Note: the PDK is modified. The flow below ran on IHP SG13G2 with a modified .lib file, in which the cells' delays, pin capacitances and power were randomly rescaled. The results are therefore not those of the original IHP SG13G2. The other PDK files (.lef, .gds, wire RC) are unchanged.

`src/rtl/symbol_slicer.sv`:
```
// Integrate-and-dump slicer recovering UART-style framed bytes (idle low, start high, 8 data LSB-first, stop low).
// Outputs register one cycle after the closing strobe; no backpressure, state only advances on sample_valid.
module symbol_slicer #(
  parameter int                 SPB    = 8,
  parameter logic signed [23:0] THRESH = 24'sd0
) (
  input  logic               CLOCK_50,
  input  logic               reset,
  input  logic               sample_valid,
  input  logic signed [23:0] sample_in,
  output logic               bit_out,
  output logic               bit_valid,
  output logic [7:0]         byte_out,
  output logic               byte_valid,
  output logic               frame_err,
  output logic               busy
);

  localparam int SW    = $clog2(SPB);
  localparam int ACC_W = 24 + SW + 1;

  localparam logic [SW-1:0] SCNT_LAST = SW'(SPB - 1);
  localparam logic [SW-1:0] SCNT_HALF = SW'(SPB / 2);
  // SPB is a power of two, so THRESH*SPB is an exact arithmetic shift
  localparam logic signed [ACC_W-1:0] THR_ACC = ACC_W'(THRESH) <<< SW;

  typedef enum logic [1:0] {
    S_IDLE,
    S_START,
    S_DATA,
    S_STOP
  } state_t;

  state_t                    state_q, state_d;
  logic [SW-1:0]             scnt_q, scnt_d;
  logic [2:0]                bcnt_q, bcnt_d;
  logic signed [ACC_W-1:0]   acc_q, acc_d;
  logic [7:0]                shreg_q, shreg_d;
  logic                      bit_q, bit_d;
  logic                      bit_vld_q, bit_vld_d;
  logic [7:0]                byte_q, byte_d;
  logic                      byte_vld_q, byte_vld_d;
  logic                      ferr_q, ferr_d;

  logic signed [ACC_W-1:0]   sum;
  logic                      win_last;
  logic                      bit_dec;

  always_ff @(posedge CLOCK_50) begin
    if (reset) begin
      state_q    <= S_IDLE;
      scnt_q     <= '0;
      bcnt_q     <= '0;
      acc_q      <= '0;
      shreg_q    <= '0;
      bit_q      <= 1'b0;
      bit_vld_q  <= 1'b0;
      byte_q     <= '0;
      byte_vld_q <= 1'b0;
      ferr_q     <= 1'b0;
    end else begin
      state_q    <= state_d;
      scnt_q     <= scnt_d;
      bcnt_q     <= bcnt_d;
      acc_q      <= acc_d;
      shreg_q    <= shreg_d;
      bit_q      <= bit_d;
      bit_vld_q  <= bit_vld_d;
      byte_q     <= byte_d;
      byte_vld_q <= byte_vld_d;
      ferr_q     <= ferr_d;
    end
  end

  always_comb begin
    sum      = acc_q + ACC_W'(sample_in);
    win_last = (scnt_q == SCNT_LAST);
    bit_dec  = (sum > THR_ACC);

    state_d    = state_q;
    scnt_d     = scnt_q;
    bcnt_d     = bcnt_q;
    acc_d      = acc_q;
    shreg_d    = shreg_q;
    bit_d      = bit_q;
    bit_vld_d  = 1'b0;
    byte_d     = byte_q;
    byte_vld_d = 1'b0;
    ferr_d     = 1'b0;

    if (sample_valid) begin
      unique case (state_q)
        S_IDLE: begin
          if (sample_in > THRESH) begin
            state_d = S_START;
            scnt_d  = SW'(1);
          end
        end

        S_START: begin
          // Mid-start recheck rejects single-sample glitches; it wins over window end when SPB==2
          if ((scnt_q == SCNT_HALF) && (sample_in <= THRESH)) begin
            state_d = S_IDLE;
            scnt_d  = '0;
          end else if (win_last) begin
            state_d = S_DATA;
            scnt_d  = '0;
            acc_d   = '0;
            bcnt_d  = '0;
          end else begin
            scnt_d = scnt_q + SW'(1);
          end
        end

        S_DATA: begin
          if (win_last) begin
            shreg_d   = {bit_dec, shreg_q[7:1]};
            bit_d     = bit_dec;
            bit_vld_d = 1'b1;
            acc_d     = '0;
            scnt_d    = '0;
            if (bcnt_q == 3'd7) begin
              state_d = S_STOP;
              bcnt_d  = '0;
            end else begin
              bcnt_d = bcnt_q + 3'd1;
            end
          end else begin
            acc_d  = sum;
            scnt_d = scnt_q + SW'(1);
          end
        end

        S_STOP: begin
          if (win_last) begin
            if (!bit_dec) begin
              byte_d     = shreg_q;
              byte_vld_d = 1'b1;
            end else begin
              ferr_d = 1'b1;
            end
            state_d = S_IDLE;
            acc_d   = '0;
            scnt_d  = '0;
          end else begin
            acc_d  = sum;
            scnt_d = scnt_q + SW'(1);
          end
        end

        default: state_d = S_IDLE;
      endcase
    end
  end

  assign bit_out    = bit_q;
  assign bit_valid  = bit_vld_q;
  assign byte_out   = byte_q;
  assign byte_valid = byte_vld_q;
  assign frame_err  = ferr_q;
  assign busy       = (state_q != S_IDLE);

endmodule
```
`config.mk`:
```
export PLATFORM = ihp-sg13g2
export DESIGN_NAME = symbol_slicer
export DESIGN_NICKNAME = d
export VERILOG_FILES = /design/src/rtl/symbol_slicer.sv
export SDC_FILE = /design/constraint.sdc
export NUM_CORES = 1
export LEC_CHECK = 0
export BUFFER_PORTS_ARGS = -buffer_cell sg13g2_buf_2
export CORE_UTILIZATION = 56
export DETAILED_ROUTE_END_ITERATION = 16
export GPL_ROUTABILITY_DRIVEN = 0
export LIB_FILES = /design/modified/sg13g2_stdcell_typ_1p20V_25C.lib
export PLACE_DENSITY = 0.78
export SLEW_MARGIN = 10
export SYNTH_ARGS = -nofsm -noshare
export SYNTH_HDL_FRONTEND = slang
export SYNTH_SLANG_ARGS = --single-unit
```
`constraint.sdc`:
```
create_clock -name CLOCK_50 -period 3.05 [get_ports CLOCK_50]
set_input_delay 0.1525 -clock CLOCK_50 [delete_from_list [all_inputs] [get_ports CLOCK_50]]
set_output_delay 0.1525 -clock CLOCK_50 [all_outputs]
set_load 0.05 [all_outputs]
```
`ihp-sg13g2_excerpts/config.mk`:
```
# Some lines of ihp-sg13g2/config.mk
# The design's config.mk overrides what is set with ?=.
export DONT_USE_CELLS += \
sg13g2_lgcp_1 \
sg13g2_sighold \
sg13g2_slgcp_1 \
sg13g2_dfrbp_2
export IO_PLACER_V ?= Metal2
export IO_PLACER_H ?= Metal3
export MIN_ROUTING_LAYER    ?= Metal2
export MAX_ROUTING_LAYER    ?= Metal5
```
`ihp-sg13g2_excerpts/tech.lef`:
```
# Some lines of ihp-sg13g2/lef/sg13g2_tech.lef
LAYER Metal1
  TYPE ROUTING ;
  DIRECTION HORIZONTAL ;
  PITCH 0.42 ;
  WIDTH 0.16 ;
END Metal1
LAYER Metal2
  TYPE ROUTING ;
  DIRECTION VERTICAL ;
  PITCH 0.48 ;
  WIDTH 0.20 ;
END Metal2
LAYER Metal3
  TYPE ROUTING ;
  DIRECTION HORIZONTAL ;
  PITCH 0.42 ;
  WIDTH 0.20 ;
END Metal3
LAYER Metal4
  TYPE ROUTING ;
  DIRECTION VERTICAL ;
  PITCH 0.48 ;
  WIDTH 0.20 ;
END Metal4
LAYER Metal5
  TYPE ROUTING ;
  DIRECTION HORIZONTAL ;
  PITCH 0.42 ;
  WIDTH 0.20 ;
END Metal5
# Some lines of ihp-sg13g2/lef/sg13g2_stdcell.lef
SITE CoreSite
  CLASS CORE ;
  SIZE 0.48 BY 3.78 ;
END CoreSite
```
`ihp-sg13g2_excerpts/setRC.tcl`:
```
# Some lines of ihp-sg13g2/setRC.tcl
# Resistance in kohm and capacitance in pF, per um of wire. Final timing uses extracted values instead.
set_layer_rc -layer Metal2 -resistance 2.53519E-03 -capacitance 1.69121E-04
set_layer_rc -layer Metal3 -resistance 1.54329E-03 -capacitance 1.82832E-04
set_layer_rc -layer Metal4 -resistance 6.31424E-04 -capacitance 1.66454E-04
set_layer_rc -layer Metal5 -resistance 6.84051E-04 -capacitance 8.57431E-05
set_wire_rc -signal -resistance 2.07259E-03 -capacitance 1.73072E-04
set_wire_rc -clock -resistance 2.48603E-03 -capacitance 1.44812E-04
```
`ihp-sg13g2_excerpts/modified/cells.lib`:
```
/* modified .lib: these are not the original PDK's values */
/* An excerpt, not the whole library; the values are the modified ones that the flow read. Cells:
   for some kinds of gate, the type with the most total area after synthesis of the first run. Some
   cells of the worst setup path after synthesis of the first run are included. Delay tables are
   given for some arcs of that path, cut to the rows and columns near its slews and loads. Where
   several tables fit an arc's edges, the slowest sets its delay; tables that set no delay on this
   path are left out. Further tables are examples, with their first few index points only.
   Everything else is left out. */
/* /design/modified/sg13g2_stdcell_typ_1p20V_25C.lib (modified) */
library (sg13g2_stdcell_typ_1p20V_25C) {
  delay_model : table_lookup;
  capacitive_load_unit (1,pf);
  leakage_power_unit : "1pW";
  time_unit : "1ns";
  voltage_unit : "1V";
  nom_voltage : 1.2;
  power_lut_template (POWER_7x7ds1) {
    variable_1 : input_transition_time;
    variable_2 : total_output_net_capacitance;
  }
  lu_table_template (TIMING_DELAY_7x7ds1) {
    variable_1 : input_net_transition;
    variable_2 : total_output_net_capacitance;
  }
  power_lut_template (passive_POWER_7x1ds1) {
    variable_1 : input_transition_time;
  }
  cell (sg13g2_a21oi_1) {
    area : 9.072;
    cell_leakage_power : 128.214;
    pin (Y) {
      direction : "output";
      function : "!((A1*A2)+B1)";
    }
    pin (A1) {
      direction : "input";
      capacitance : 0.00253169;
    }
    pin (A2) {
      direction : "input";
      capacitance : 0.00256157;
    }
    pin (B1) {
      direction : "input";
      capacitance : 0.00241776;
    }
  }
  cell (sg13g2_a221oi_1) {
    area : 14.5152;
    pin (Y) {
      direction : "output";
      function : "!((A1*A2)+(B1*B2)+C1)";
      timing () {
        related_pin : "B2";
        timing_sense : negative_unate;
        timing_type : combinational;
        when : "(A1 * !A2 * B1 * !C1)";
        cell_fall (TIMING_DELAY_7x7ds1) {
          index_1 ("0.0186, 0.0966");
          index_2 ("0.001, 0.0234");
          values ( \
            "0.0828119, 0.239965", \
            "0.132811, 0.302319" \
          );
        }
      }
    }
    pin (A1) {
      direction : "input";
      capacitance : 0.0024919;
    }
    pin (A2) {
      direction : "input";
      capacitance : 0.00252207;
    }
    pin (B1) {
      direction : "input";
      capacitance : 0.00245661;
    }
    pin (B2) {
      direction : "input";
      capacitance : 0.0025373;
    }
    pin (C1) {
      direction : "input";
      capacitance : 0.00239896;
    }
  }
  cell (sg13g2_and2_1) {
    area : 9.072;
    cell_leakage_power : 220.176;
    pin (X) {
      direction : "output";
      function : "(A*B)";
    }
    pin (A) {
      direction : "input";
      capacitance : 0.00239001;
    }
    pin (B) {
      direction : "input";
      capacitance : 0.00238395;
    }
  }
  cell (sg13g2_and4_1) {
    area : 14.5152;
    pin (X) {
      direction : "output";
      function : "(A*B*C*D)";
      timing () {
        related_pin : "D";
        timing_sense : positive_unate;
        timing_type : combinational;
        cell_rise (TIMING_DELAY_7x7ds1) {
          index_1 ("0.174, 0.3294");
          index_2 ("0.001, 0.0234, 0.039");
          values ( \
            "0.253998, 0.36777, 0.429045", \
            "0.296604, 0.414036, 0.476387" \
          );
        }
      }
    }
    pin (A) {
      direction : "input";
      capacitance : 0.00222758;
    }
    pin (B) {
      direction : "input";
      capacitance : 0.00234604;
    }
    pin (C) {
      direction : "input";
      capacitance : 0.00234172;
    }
    pin (D) {
      direction : "input";
      capacitance : 0.0023492;
    }
  }
  cell (sg13g2_buf_8) {
    area : 23.5872;
    cell_leakage_power : 775.813;
    pin (X) {
      direction : "output";
      function : "A";
      timing () {
        related_pin : "A";
        timing_sense : positive_unate;
        timing_type : combinational;
        cell_rise (TIMING_DELAY_7x7ds1) {
          index_1 ("0.0966, 0.174, 0.3294");
          index_2 ("0.001, 0.1872");
          values ( \
            "0.124592, 0.223034", \
            "0.157307, 0.25836", \
            "0.204613, 0.311602" \
          );
        }
      }
    }
    pin (A) {
      direction : "input";
      capacitance : 0.00916538;
    }
  }
  cell (sg13g2_dfrbpq_1) {
    area : 48.9888;
    cell_leakage_power : 500.306;
    pin (Q) {
      direction : "output";
      function : "IQ";
      timing () {
        related_pin : "CLK";
        timing_sense : non_unate;
        timing_type : rising_edge;
        cell_rise (TIMING_DELAY_7x7ds1) {
          index_1 ("0.0186, 0.0966, 0.174");
          index_2 ("0.001, 0.0234");
          values ( \
            "0.223526, 0.316825", \
            "0.277253, 0.371374", \
            "0.313959, 0.407907" \
          );
        }
      }
    }
    pin (CLK) {
      direction : "input";
      capacitance : 0.00271429;
      internal_power () {
        rise_power (passive_POWER_7x1ds1) {
          index_1 ("0.0186, 0.0966, 0.174");
          values ( \
            "0.0160179, 0.0154577, 0.015496" \
          );
        }
      }
    }
    pin (D) {
      direction : "input";
      capacitance : 0.00139123;
    }
    pin (RESET_B) {
      direction : "input";
      capacitance : 0.00498493;
    }
    ff (IQ,IQN) {
      clear : "RESET_B'";
      clocked_on : "CLK";
      next_state : "D";
    }
  }
  cell (sg13g2_inv_1) {
    area : 5.4432;
    cell_leakage_power : 65.5233;
    pin (Y) {
      direction : "output";
      function : "!(A)";
      timing () {
        related_pin : "A";
        timing_sense : negative_unate;
        timing_type : combinational;
        cell_rise (TIMING_DELAY_7x7ds1) {
          index_1 ("0.0186, 0.0966, 0.174");
          index_2 ("0.001, 0.0234");
          values ( \
            "0.0217986, 0.0899907", \
            "0.0422234, 0.135022", \
            "0.0524269, 0.170692" \
          );
        }
      }
    }
    pin (A) {
      direction : "input";
      capacitance : 0.0029248;
    }
  }
  cell (sg13g2_mux2_1) {
    area : 18.144;
    cell_leakage_power : 327.631;
    pin (X) {
      direction : "output";
      function : "(!S*A0)+(S*A1)";
      timing () {
        related_pin : "S";
        timing_sense : negative_unate;
        timing_type : combinational;
        when : "(A0 * !A1)";
        cell_fall (TIMING_DELAY_7x7ds1) {
          index_1 ("0.0186, 0.0966");
          index_2 ("0.001, 0.0234");
          values ( \
            "0.119202, 0.176028", \
            "0.147913, 0.204677" \
          );
        }
      }
    }
    pin (A0) {
      direction : "input";
      capacitance : 0.00228005;
    }
    pin (A1) {
      direction : "input";
      capacitance : 0.00236538;
    }
    pin (S) {
      direction : "input";
      capacitance : 0.00414125;
    }
  }
  cell (sg13g2_nand2_1) {
    area : 7.2576;
    cell_leakage_power : 118.619;
    pin (Y) {
      direction : "output";
      function : "!(A*B)";
    }
    pin (A) {
      direction : "input";
      capacitance : 0.00285707;
    }
    pin (B) {
      direction : "input";
      capacitance : 0.00294834;
    }
  }
  cell (sg13g2_nand4_1) {
    area : 10.8864;
    pin (Y) {
      direction : "output";
      function : "!(A*B*C*D)";
      timing () {
        related_pin : "D";
        timing_sense : negative_unate;
        timing_type : combinational;
        cell_fall (TIMING_DELAY_7x7ds1) {
          index_1 ("0.0186, 0.0966");
          index_2 ("0.001, 0.0234");
          values ( \
            "0.128582, 0.40438", \
            "0.168631, 0.449477" \
          );
        }
      }
    }
    pin (A) {
      direction : "input";
      capacitance : 0.00284232;
    }
    pin (B) {
      direction : "input";
      capacitance : 0.00298024;
    }
    pin (C) {
      direction : "input";
      capacitance : 0.00299878;
    }
    pin (D) {
      direction : "input";
      capacitance : 0.00296935;
    }
  }
  cell (sg13g2_nor2_1) {
    area : 7.2576;
    cell_leakage_power : 77.1189;
    pin (Y) {
      direction : "output";
      function : "!(A+B)";
      timing () {
        related_pin : "A";
        timing_sense : negative_unate;
        timing_type : combinational;
        cell_rise (TIMING_DELAY_7x7ds1) {
          index_1 ("0.0186, 0.0966, 0.174");
          index_2 ("0.001, 0.0234");
          values ( \
            "0.0549517, 0.226521", \
            "0.0859499, 0.267292", \
            "0.102793, 0.302867" \
          );
        }
      }
      internal_power () {
        related_pin : "B";
        rise_power (POWER_7x7ds1) {
          index_1 ("0.0186, 0.0966, 0.174");
          index_2 ("0.001, 0.0234, 0.039");
          values ( \
            "0.00410083, 0.00486785, 0.00487245", \
            "0.00394768, 0.00440284, 0.00446804", \
            "0.00423057, 0.00436223, 0.00439718" \
          );
        }
      }
    }
    pin (A) {
      direction : "input";
      capacitance : 0.0031319;
    }
    pin (B) {
      direction : "input";
      capacitance : 0.00300663;
    }
  }
  cell (sg13g2_o21ai_1) {
    area : 9.072;
    cell_leakage_power : 121.574;
    pin (Y) {
      direction : "output";
      function : "!((A1+A2)*B1)";
      timing () {
        related_pin : "A2";
        timing_sense : negative_unate;
        timing_type : combinational;
        cell_rise (TIMING_DELAY_7x7ds1) {
          index_1 ("0.0186, 0.0966, 0.174");
          index_2 ("0.001, 0.0234");
          values ( \
            "0.0906499, 0.335364", \
            "0.136241, 0.390588", \
            "0.16824, 0.444532" \
          );
        }
      }
      internal_power () {
        related_pin : "B1";
        rise_power (POWER_7x7ds1) {
          index_1 ("0.0186, 0.0966");
          index_2 ("0.001, 0.0234, 0.039");
          values ( \
            "0.00220946, 0.00287948, 0.00286953", \
            "0.00200937, 0.00257155, 0.00262239" \
          );
        }
      }
    }
    pin (A1) {
      direction : "input";
      capacitance : 0.00306811;
    }
    pin (A2) {
      direction : "input";
      capacitance : 0.00303995;
    }
    pin (B1) {
      direction : "input";
      capacitance : 0.00292076;
    }
  }
  cell (sg13g2_or2_1) {
    area : 9.072;
    cell_leakage_power : 201.066;
    pin (X) {
      direction : "output";
      function : "(A+B)";
      timing () {
        related_pin : "A";
        timing_sense : positive_unate;
        timing_type : combinational;
        cell_rise (TIMING_DELAY_7x7ds1) {
          index_1 ("0.0186, 0.0966");
          index_2 ("0.001, 0.0234, 0.039");
          values ( \
            "0.064258, 0.139469, 0.188982", \
            "0.106625, 0.182432, 0.232006" \
          );
        }
      }
    }
    pin (A) {
      direction : "input";
      capacitance : 0.00264156;
    }
    pin (B) {
      direction : "input";
      capacitance : 0.00245792;
    }
  }
  cell (sg13g2_tiehi) {
    area : 7.2576;
    cell_leakage_power : 67.3567;
    pin (L_HI) {
      direction : "output";
      function : "1";
    }
  }
  cell (sg13g2_xnor2_1) {
    area : 14.5152;
    cell_leakage_power : 204.505;
    pin (Y) {
      direction : "output";
      function : "!(A^B)";
      timing () {
        related_pin : "A";
        timing_sense : non_unate;
        timing_type : combinational;
        cell_rise (TIMING_DELAY_7x7ds1) {
          index_1 ("0.0186, 0.0966, 0.174");
          index_2 ("0.001, 0.0234");
          values ( \
            "0.0516763, 0.177094", \
            "0.0778409, 0.207654", \
            "0.0940948, 0.234049" \
          );
        }
      }
    }
    pin (A) {
      direction : "input";
      capacitance : 0.00545314;
    }
    pin (B) {
      direction : "input";
      capacitance : 0.00493566;
    }
  }
}
```
The following results are with the modified .lib, not the original.
# == Cells and area after synthesis of the first run, for the excerpt's cell types ==
# synth_cells_by_type
cell_type,n,area_um2
dfrbpq_1,55,2694.4
nor2_1,96,696.7
o21ai_1,55,499.0
xnor2_1,30,435.5
a21oi_1,46,417.3
nand2_1,53,384.7
buf_8,10,235.9
mux2_1,13,235.9
a221oi_1,14,203.2
and2_1,17,154.2
nand4_1,13,141.5
inv_1,21,114.3
or2_1,7,63.5
and4_1,3,43.5
tiehi,1,7.3
other types (21),225,2477.3
total,659,8804.1

# == Worst setup path after synthesis of the first run, arc by arc ==
# No wires, ideal clock.
# synth_path_start
path_type,register to register
launch_clock_arrival_ns,0.0000
# synth_path_arcs
cell_type,arc,edge_in_out,input_transition_ns,fanout,load_cap_pF,cell_delay_ns,out_arrival_ns
dfrbpq_1,CLK to Q,rise to rise,0.0000,5,0.0167,0.2760,0.2760
a22oi_1,A1 to Y,rise to fall,0.1107,2,0.0058,0.1711,0.4471
o21ai_1,A2 to Y,fall to rise,0.1229,1,0.0041,0.1837,0.6308
buf_4,A to X,rise to rise,0.1427,8,0.0237,0.1986,0.8294
a21oi_1,A1 to Y,rise to fall,0.0609,1,0.0050,0.1222,0.9516
a21oi_2,A2 to Y,fall to rise,0.1159,5,0.0155,0.2122,1.1638
a21oi_2,A1 to Y,rise to fall,0.1676,5,0.0188,0.2155,1.3792
o21ai_1,A1 to Y,fall to rise,0.1590,3,0.0075,0.2466,1.6258
and4_1,D to X,rise to rise,0.2206,1,0.0041,0.2828,1.9086
buf_4,A to X,rise to rise,0.0609,5,0.0138,0.1384,2.0470
a221oi_1,B2 to Y,rise to fall,0.0439,1,0.0049,0.1273,2.1743
a21oi_2,A1 to Y,fall to rise,0.1375,1,0.0031,0.1345,2.3088
nand4_1,D to Y,rise to fall,0.0804,3,0.0106,0.2805,2.5893
a21oi_2,A1 to Y,fall to rise,0.2532,1,0.0093,0.1984,2.7877
buf_8,A to X,rise to rise,0.1498,9,0.0359,0.1658,2.9535
mux2_1,S to X,rise to fall,0.0492,1,0.0014,0.1315,3.0850
# synth_capture
arrival_ns,3.0850
required_time_ns,2.8780
path_slack_ns,-0.2071

The following results are with the modified .lib, not the original.
==> flow_metrics.tcl, run 1 <==
set metrics [dict create \
    drive_above_1_share_pct 12.7 \
    grt_max_degree 9 \
    ant_nets 0 \
    critPathLaunchType "register" \
    dr.pass1.iters 5 \
    worstReg2RegStart "acc_q[11]" \
    drv_slew 0 \
    power_frac_seq_pct 70.9 \
    grt_antenna_before_repair 0 \
    pwr-share-comb_pct 10.1 \
    worstHoldStart "reset" \
    synth_seq_area_share_pct 30.6 \
    cp.arrival_ps 3820 \
    holdWs_ps 51.0 \
    drv_cap 0 \
    violations "setup timing" \
    synth_area_um2 8810 \
    ys_ff_latch 55 \
    cp_top_family "buffers and inverters" \
    wl_metal4_um 2370 \
    grt_pass1_vias 5272 \
    rsz0062_at_grt "yes" \
    netlist.area_leader.share_pct 30.6 \
    die-area_um2 25700 \
    fanout_violations 0 \
    crit_start "acc_q[11]" \
    placedCellCount 861 \
    track_usage_pct 10.6 \
    fin_ws_ps -588 \
    min_path_type "in -> reg" \
    n_tap_cell 0 \
    ys.flop_type "dfrbpq_1" \
    synth_area_leaders "dfrbpq_1 (31%), nor2_1 (7.9%), o21ai_1 (5.7%)" \
    drtIter0Drc 562 \
    setup_viol 16 \
    p_sw_share_pct 13.7 \
    drc 0 \
    die_h_um 160 \
    slowest_delay_ps 340 \
    final_cells 929 \
    finalHoldViolCount 0 \
    cts_max_level 3 \
    clock_latency_ps 340 \
    synth.distinct_cells 36 \
    clk_pin_slew_ps 80 \
    routed_via_density 6.28 \
    nets 957 \
    status "finished with violations" \
    wl_um 21400 \
    p_switching_mw 0.272 \
    finClkSkew_ps 16.0 \
    clkPwrFrac_pct 19.1 \
    synth.largest_area_cell "dfrbpq_1" \
    max_slew_margin_pct 77.6 \
    yosysMostFrequentCell "nor2_1" \
    metal3WireLength_um 8750 \
    required_ps 3230 \
    clkSinkCount 55 \
    area_delta_synth_final_pct 22.8 \
    port_buffers 39 \
    p_int_mw 1.71 \
    leakage_nw 370 \
    dpl.hpwl_um 15900 \
    wire_per_inst_um 23.0 \
    period_minus_slack_ps 3640 \
    end_kind "register" \
    drt-metal2-wl_um 10300 \
    diodes 0 \
    vias 5838 \
    io_pins 40 \
    cts-root-buf "buf_4" \
    start_util_pct 58.3 \
    ir_worst_vdd_mv 3.75 \
    tns_ps -6830 \
    cts_made_buffers 9 \
    critPathMaxFanout 4 \
    synthTopCellsByCount "nor2_1 (96), dfrbpq_1 (55), o21ai_1 (55), nand2_1 (53), a21oi_1 (46)" \
    crit_slowest_cell "dfrbpq_2" \
    crit_top_cell "buf_1" \
    synthCells 659 \
    syn_avg_cell_area_um2 13.4 \
    die_w_um 160 \
    placementRows 32 \
    fin_crit_sh_pct 119 \
    core_area_um2 15100 \
    grt_pass1_wl_um 32700 \
    path_cells "buf_2, xnor2_1, buf_1, buf_1, buf_1, buf_1, buf_1, buf_1, buf_1, buf_1, buf_1, buf_1, buf_1, buf_1, buf_1, buf_1, buf_1, xor2_1, nor4_2, nand4_1, buf_2, a21oi_2, buf_2, mux2_1" \
    overflow 0 \
    p_per_area_nw_per_um2 183 \
    clockBufferDepth 2 \
    yosys_warnings 1 \
    cts_tree "done" \
    fmax_mhz 275 \
    worstMarginPinSlew_ps 561 \
    crit_type "reg -> reg" \
    crit_buf_inv 18 \
]
-- worst reg2reg max path, stage delays in order, from the launching register on --
cell and delay, ps:
dfrbpq_2 340, buf_2 150, xnor2_1 170, buf_1 160, buf_1 100, buf_1 100
buf_1 100, buf_1 110, buf_1 110, buf_1 100, buf_1 90, buf_1 90
buf_1 110, buf_1 110, buf_1 100, buf_1 90, buf_1 100, buf_1 100
xor2_1 120, nor4_2 230, nand4_1 230, buf_2 180, a21oi_2 160, buf_2 190
mux2_1 140
-- flip-flops by register name, summed over array words and instances (netlist names) --
register    count
acc_q          28
bcnt_q          3
bit_valid       1
byte_out        8
byte_valid      1
frame_err       1
scnt_q          3
shreg_q         8
state_q         2
-- what timing repair did --
| item | 4_1_cts | 5_1_grt |
|---|---|---|
| gates resized for setup | 16 | 17 |
| hold buffers | 0 | 0 |
| setup buffers | 18 | 41 |
| pin swaps | 20 | 23 |
| setup endpoints to repair | 16 | 20 |
-- layout make-up --
| class | instances | area [um^2] |
|---|---|---|
| multi-input combinational | 530 | 5420 |
| fill | 723 | 4290 |
| sequential | 55 | 2710 |
| timing repair buffer | 258 | 2040 |
| tie | 55 | 399 |
| clock buffer | 10 | 140 |
| inverter | 21 | 114 |
-- cell families (layout without fill, tap and decap cells) --
group | Yosys count | count (layout) | share of synthesized area (%)
AOI/OAI and AO/OA | 161 | 161 | 18.8
muxes | 13 | 13 | 2.68
buffers and inverters | 73 | 289 | 8.82
and+or+nand+nor | 304 | 304 | 30.4
DFF | 55 | 55 | 30.6
other | 1 | 55 | 0.0824
xor gates and xnor gates | 52 | 52 | 8.57
-- power groups by stage --
| stage | combinational [mW] | clock [mW] | sequential (mW) |
|---|---|---|---|
| finish | 0.200 | 0.378 | 1.40 |
| global route | 0.215 | 0.411 | 1.40 |
| CTS | 0.183 | 0.385 | 1.40 |
| detailed placement | 0.180 | 0 | 1.43 |
| global placement | 0.175 | 0 | 1.43 |
| floorplan | 0.123 | 0 | 1.43 |
-- cells in the final DEF (no fill, tap or decap), types with 15 or more instances in the layout --
master / n
a21oi_1: 39
a22oi_1: 31
and2_1: 17
buf_1: 187
buf_2: 69
dfrbpq_1: 49
inv_1: 21
nand2_1: 52
nand3_1: 15
nor2_1: 93
nor2b_1: 28
nor3_1: 18
o21ai_1: 55
tiehi: 55
xnor2_1: 30
xor2_1: 22
-- final timing paths --
| kind | to | slack, ps | cells after the start |
|---|---|---|---|
| setup / recovery | byte_out[7] | -590 | 24 |
| hold / removal | acc_q[27] | 50 | 2 |
| setup reg to reg | byte_out[7] | -590 | 24 |
| hold reg to reg | shreg_q[0] | 500 | 2 |
-- metrics by stage --
| step | cell area (um^2) | setup slack (ps) | total power [mW] | util (%) |
|---|---|---|---|---|
| 4_1_cts | 10400 | -410 | 1.97 | 69.2 |
| 3_3_place_gp | 10100 | -474 | 1.61 | 67.0 |
| 3_5_place_dp | 10100 | -676 | 1.61 | 67.0 |
| 5_1_grt | 10800 | -855 | 2.03 | 71.6 |
| 6_report | 10800 | -588 | 1.98 | 71.6 |
| 2_1_floorplan | 9200 | -137 | 1.56 | - |
-- metal layers --
metal   up-vias  global-route usage (%)  share of wire, %
Metal3      398                    15.3                41
Metal1     2814                       -                 -
Metal4        8                   0.723                11
Metal5        -                       0              0.13
Metal2     2618                    28.1                48
(Power assumes the default switching activity.)
==> run 2: changes to the inputs <==
Settings changed: CORE_UTILIZATION 56 to 60, GPL_ROUTABILITY_DRIVEN 0 to 1, PLACE_DENSITY 0.78 to 0.79, SKIP_CTS_REPAIR_TIMING from default to 1.
Clock period 3.05 ns to 3.69 ns, I/O delays scaled along.
The following results are with the modified .lib, not the original.
==> flow_metrics.tcl, run 2 (same netlist as run 1, synthesis figures left out) <==
set metrics [dict create \
    status "complete, no violations" \
    clockBufferDepth 2 \
    critPathMaxFanout 8 \
    grt_antenna_before_repair 0 \
    cts_made_buffers 9 \
    fin_crit_sh_pct 98.7 \
    finClkSkew_ps 14.8 \
    n_tap_cell 0 \
    grt_max_degree 9 \
    diodes 0 \
    nets 818 \
    cp.arrival_ps 3820 \
    mostFrequentLayoutCells "nor2_1 (92), buf_1 (73), o21ai_1 (55), tiehi (55), nand2_1 (52)" \
    dpl.hpwl_um 14000 \
    grt_pass1_wl_um 28600 \
    core_area_um2 14100 \
    overflow 0 \
    setup_viol 0 \
    crit_slowest_cell "a221oi_1" \
    clkSinkCount 55 \
    leakage_nw 356 \
    routed_via_density 6.45 \
    p_per_area_nw_per_um2 165 \
    p_switching_mw 0.209 \
    min_path_cells 2 \
    wire_per_inst_um 23.1 \
    drtIter0Drc 561 \
    drc 0 \
    die_h_um 156 \
    port_buffers 39 \
    path_depth 12 \
    cts_tree "done" \
    end_kind "register" \
    slowest_delay_ps 430 \
    multi_input_area_um2 5370 \
    r2r_cells 12 \
    die_w_um 156 \
    fanout_violations 0 \
    track_usage_pct 9.98 \
    largest_register_ff_count 28 \
    pwr-share-comb_pct 8.4 \
    die-area_um2 24400 \
    required_ps 3870 \
    fin_ws_ps 47.6 \
    dr.pass1.iters 5 \
    fmax_mhz 275 \
    grt_pass1_vias 4689 \
    period_minus_slack_ps 3640 \
    ant_nets 0 \
    io_pins 40 \
    final_common_cell "nor2_1" \
    critPathLaunchType "register" \
    dp_slack_ps -114 \
    min_path_type "in -> reg" \
    p_int_mw 1.39 \
    drv_cap 0 \
    tns_ps 0 \
    crit_top_cell "nand4_1" \
    clkPwrFrac_pct 19.1 \
    placementRows 31 \
    wl_um 18200 \
    power_frac_seq_pct 72.5 \
    regArea_um2 2710 \
    drv_slew 0 \
    fill_cells 734 \
    area_delta_synth_final_pct 10.2 \
    clk_pin_slew_ps 70 \
    rsz0062_at_grt "yes" \
    p_sw_share_pct 13.0 \
    clock_latency_ps 340 \
    path_cells "a22oi_1, buf_2, o21ai_1, a221oi_1, nand4_1, nor4_2, nand4_1, nor4_2, nand4_1, a21oi_2, buf_8, mux2_1" \
    cts_max_level 3 \
    cp_top_family "simple AND/OR/NAND/NOR gates" \
    regMostFlops "acc_q" \
    finalHoldViolCount 0 \
    crit_type "reg -> reg" \
    start_util_pct 62.4 \
    gp_congestion 0.513 \
    drive_above_1_share_pct 11.0 \
    ir_worst_vdd_mv 5.98 \
    cts-root-buf "buf_4" \
    max_slew_margin_pct 74.0 \
    worstMarginPinSlew_ps 653 \
    vias 5096 \
    crit_buf_inv 2 \
]
## run 2: cell types whose count changed in the layout (fill, tap and decap cells not counted), moves of 2 or more
cell	before	now
buf_1	187	73
buf_2	69	45
a21oi_1	39	44
a21oi_2	12	7
nor3_1	18	20
nor3_2	5	3
## run 2: layout make-up
| cell class | instances | share of cell area [%] |
|---|---|---|
| clock buffers | 10 | 1.44 |
| inverters | 21 | 1.18 |
| multi-input cells | 530 | 55.4 |
| flip-flops and latches | 55 | 27.9 |
| tie cells | 55 | 4.11 |
| repair buffers | 119 | 9.97 |
## run 2: power by group through the flow
| stage | Combinational, mW | Clock (mW) | Sequential (mW) |
|---|---|---|---|
| after detailed placement | 0.126 | 0 | 1.19 |
| final | 0.135 | 0.305 | 1.16 |
| after global placement | 0.123 | 0 | 1.19 |
| after floorplan | 0.102 | 0 | 1.19 |
| after CTS | 0.126 | 0.313 | 1.16 |
| after global routing | 0.147 | 0.334 | 1.16 |
## run 2: stage by stage
step                cells  instance area [um^2]  total power, mW  util (%)  hold WS, ps
finish                790                  9700             1.60      68.7         83.5
global route          790                  9700             1.64      68.7         60.5
CTS                   760                  9400             1.60      66.6         72.7
detailed placement    750                  9260             1.31      65.6          444
global placement      750                  9260             1.31      65.6          434
floorplan             713                  9200             1.29         -          430
## run 2: path summary, 6_finish.rpt
path                            startpoint          end  slack (ps)
worst max register to register    acc_q[5]  byte_out[5]          50
worst min register to register  shreg_q[2]   shreg_q[1]         490
worst max-delay path              acc_q[5]  byte_out[5]          50
worst min-delay path                 reset    frame_err          80
## run 2: layer usage
metal   global-route usage, %  wire, um
Metal2                   25.2      8850
Metal4                  0.487      1450
Metal5                      0        59
Metal3                   15.4      7860
==> run 3: changes to the inputs <==
Settings changed: CORE_UTILIZATION 60 to 62, PLACE_DENSITY 0.79 to 0.82.
The following results are with the modified .lib, not the original.
==> flow_metrics.tcl, run 3 (same netlist as run 1, synthesis figures left out) <==
set metrics [dict create \
    worstHoldStart "reset" \
    die_h_um 154 \
    fmax_mhz 269 \
    critPathLaunchType "register" \
    drive_above_1_share_pct 10.9 \
    cts-root-buf "buf_4" \
    regToRegSetupSlack_ps -20 \
    min_path_type "in -> reg" \
    largest_register_ff_count 28 \
    finClkSkew_ps 17.3 \
    n_tap_cell 0 \
    finalHoldViolCount 0 \
    critPathMaxFanout 8 \
    port_buffers 39 \
    grt_antenna_before_repair 0 \
    io_pins 40 \
    vias 5038 \
    fill_cells 722 \
    drc 0 \
    ant_nets 0 \
    setup_viol 4 \
    r2r_cells 15 \
    cts_made_buffers 9 \
    dp_slack_ps -250 \
    crit_start "acc_q[1]" \
    drv_cap 0 \
    worstMarginPinSlew_ps 645 \
    diodes 0 \
    end_kind "register" \
    violations "setup timing" \
    area_delta_synth_final_pct 8.41 \
    core_area_um2 13900 \
    fanout_violations 0 \
    min_path_cells 2 \
    crit_type "reg -> reg" \
    ir_worst_vdd_mv 1.77 \
    period_minus_slack_ps 3710 \
    dpl.hpwl_um 14300 \
    clk_pin_slew_ps 70 \
    status "finished with violations" \
    fin_ws_ps -22.0 \
    wl_um 18200 \
    mostFrequentLayoutCells "nor2_1 (91), o21ai_1 (55), tiehi (55), buf_1 (55), nand2_1 (53)" \
    cp.arrival_ps 3890 \
    leakage_nw 354 \
    wire_per_inst_um 23.6 \
    drv_slew 0 \
    place_area_um2 9240 \
    dr.pass1.iters 5 \
    max_slew_margin_pct 74.3 \
    track_usage_pct 10.5 \
    stdcell_area_um2 9550 \
    routed_via_density 6.53 \
    clkSinkCount 55 \
    regMostFlops "acc_q" \
    p_per_area_nw_per_um2 168 \
    tns_ps -55.6 \
    overflow 0 \
    whs_endpoint "state_q[0]" \
    die-area_um2 23800 \
    fin_crit_sh_pct 101 \
    grt_pass1_wl_um 29200 \
    clock_latency_ps 350 \
    grt_pass1_vias 4743 \
    reg2reg_to "byte_out[2]" \
    final_common_cell "nor2_1" \
    die_w_um 154 \
    required_ps 3870 \
    nets 800 \
    rsz0062_at_grt "yes" \
    gp_congestion 0.517 \
    cts_max_level 3 \
    worstReg2RegStart "acc_q[1]" \
    grt_max_degree 9 \
    clockBufferDepth 2 \
    drtIter0Drc 438 \
    start_util_pct 63.4 \
    cts_tree "done" \
    placementRows 31 \
]
run 3: area by class of cell:
class	instances	area [um^2]	area share [%]
clock buffer	10	140	1.46
tie	55	399	4.18
multi-input combinational	530	5360	56.1
inverter	21	114	1.20
sequential	55	2710	28.3
timing repair buffer	101	831	8.71
run 3: worst max-delay path, cell delays in order, from the launching register on:
cell      delay [ps]
dfrbpq_1         350
a22oi_1          200
o21ai_1          230
buf_2            230
a21oi_2          150
buf_2            170
nor2_1           180
mux2_1           120
a22oi_1          130
nor4_1           300
nand4_1          300
nor4_2           240
nand4_1          340
a21oi_2          270
buf_2            210
mux2_1           150
run 3: per-stage QoR:
stage          hold WS [ps]  power, mW  util (%)  cells
6_report                102       1.60      68.7    772
5_1_grt                75.5       1.64      68.7    772
4_1_cts                92.9       1.60      67.5    758
3_5_place_dp            467       1.31      66.5    748
3_3_place_gp            447       1.31      66.5    748
2_1_floorplan           430       1.29         -    713
run 3: how the worst max path moves through the flow:
stage             endpoint  depth (start not counted)  slack, ps
2_1_floorplan  byte_out[0]                         15        430
3_5_place_dp   byte_out[4]                         16       -250
6_report       byte_out[2]                         15        -20
5_1_grt        byte_out[2]                         13       -280
4_1_cts         byte_valid                         15       -290
3_3_place_gp   byte_out[5]                         16        -70
run 3: routing by layer:
| metal | wire length [um] | global-route usage, % | share of wire [%] |
|---|---|---|---|
| Metal3 | 7530 | 15.4 | 41 |
| Metal5 | 36 | 0 | 0.20 |
| Metal4 | 1410 | 0.309 | 7.7 |
| Metal2 | 9220 | 27.8 | 51 |
run 3: where the power goes:
part	switching (mW)	internal (mW)
Sequential	0.00185	1.16
Combinational	0.0724	0.0606
Clock	0.136	0.172
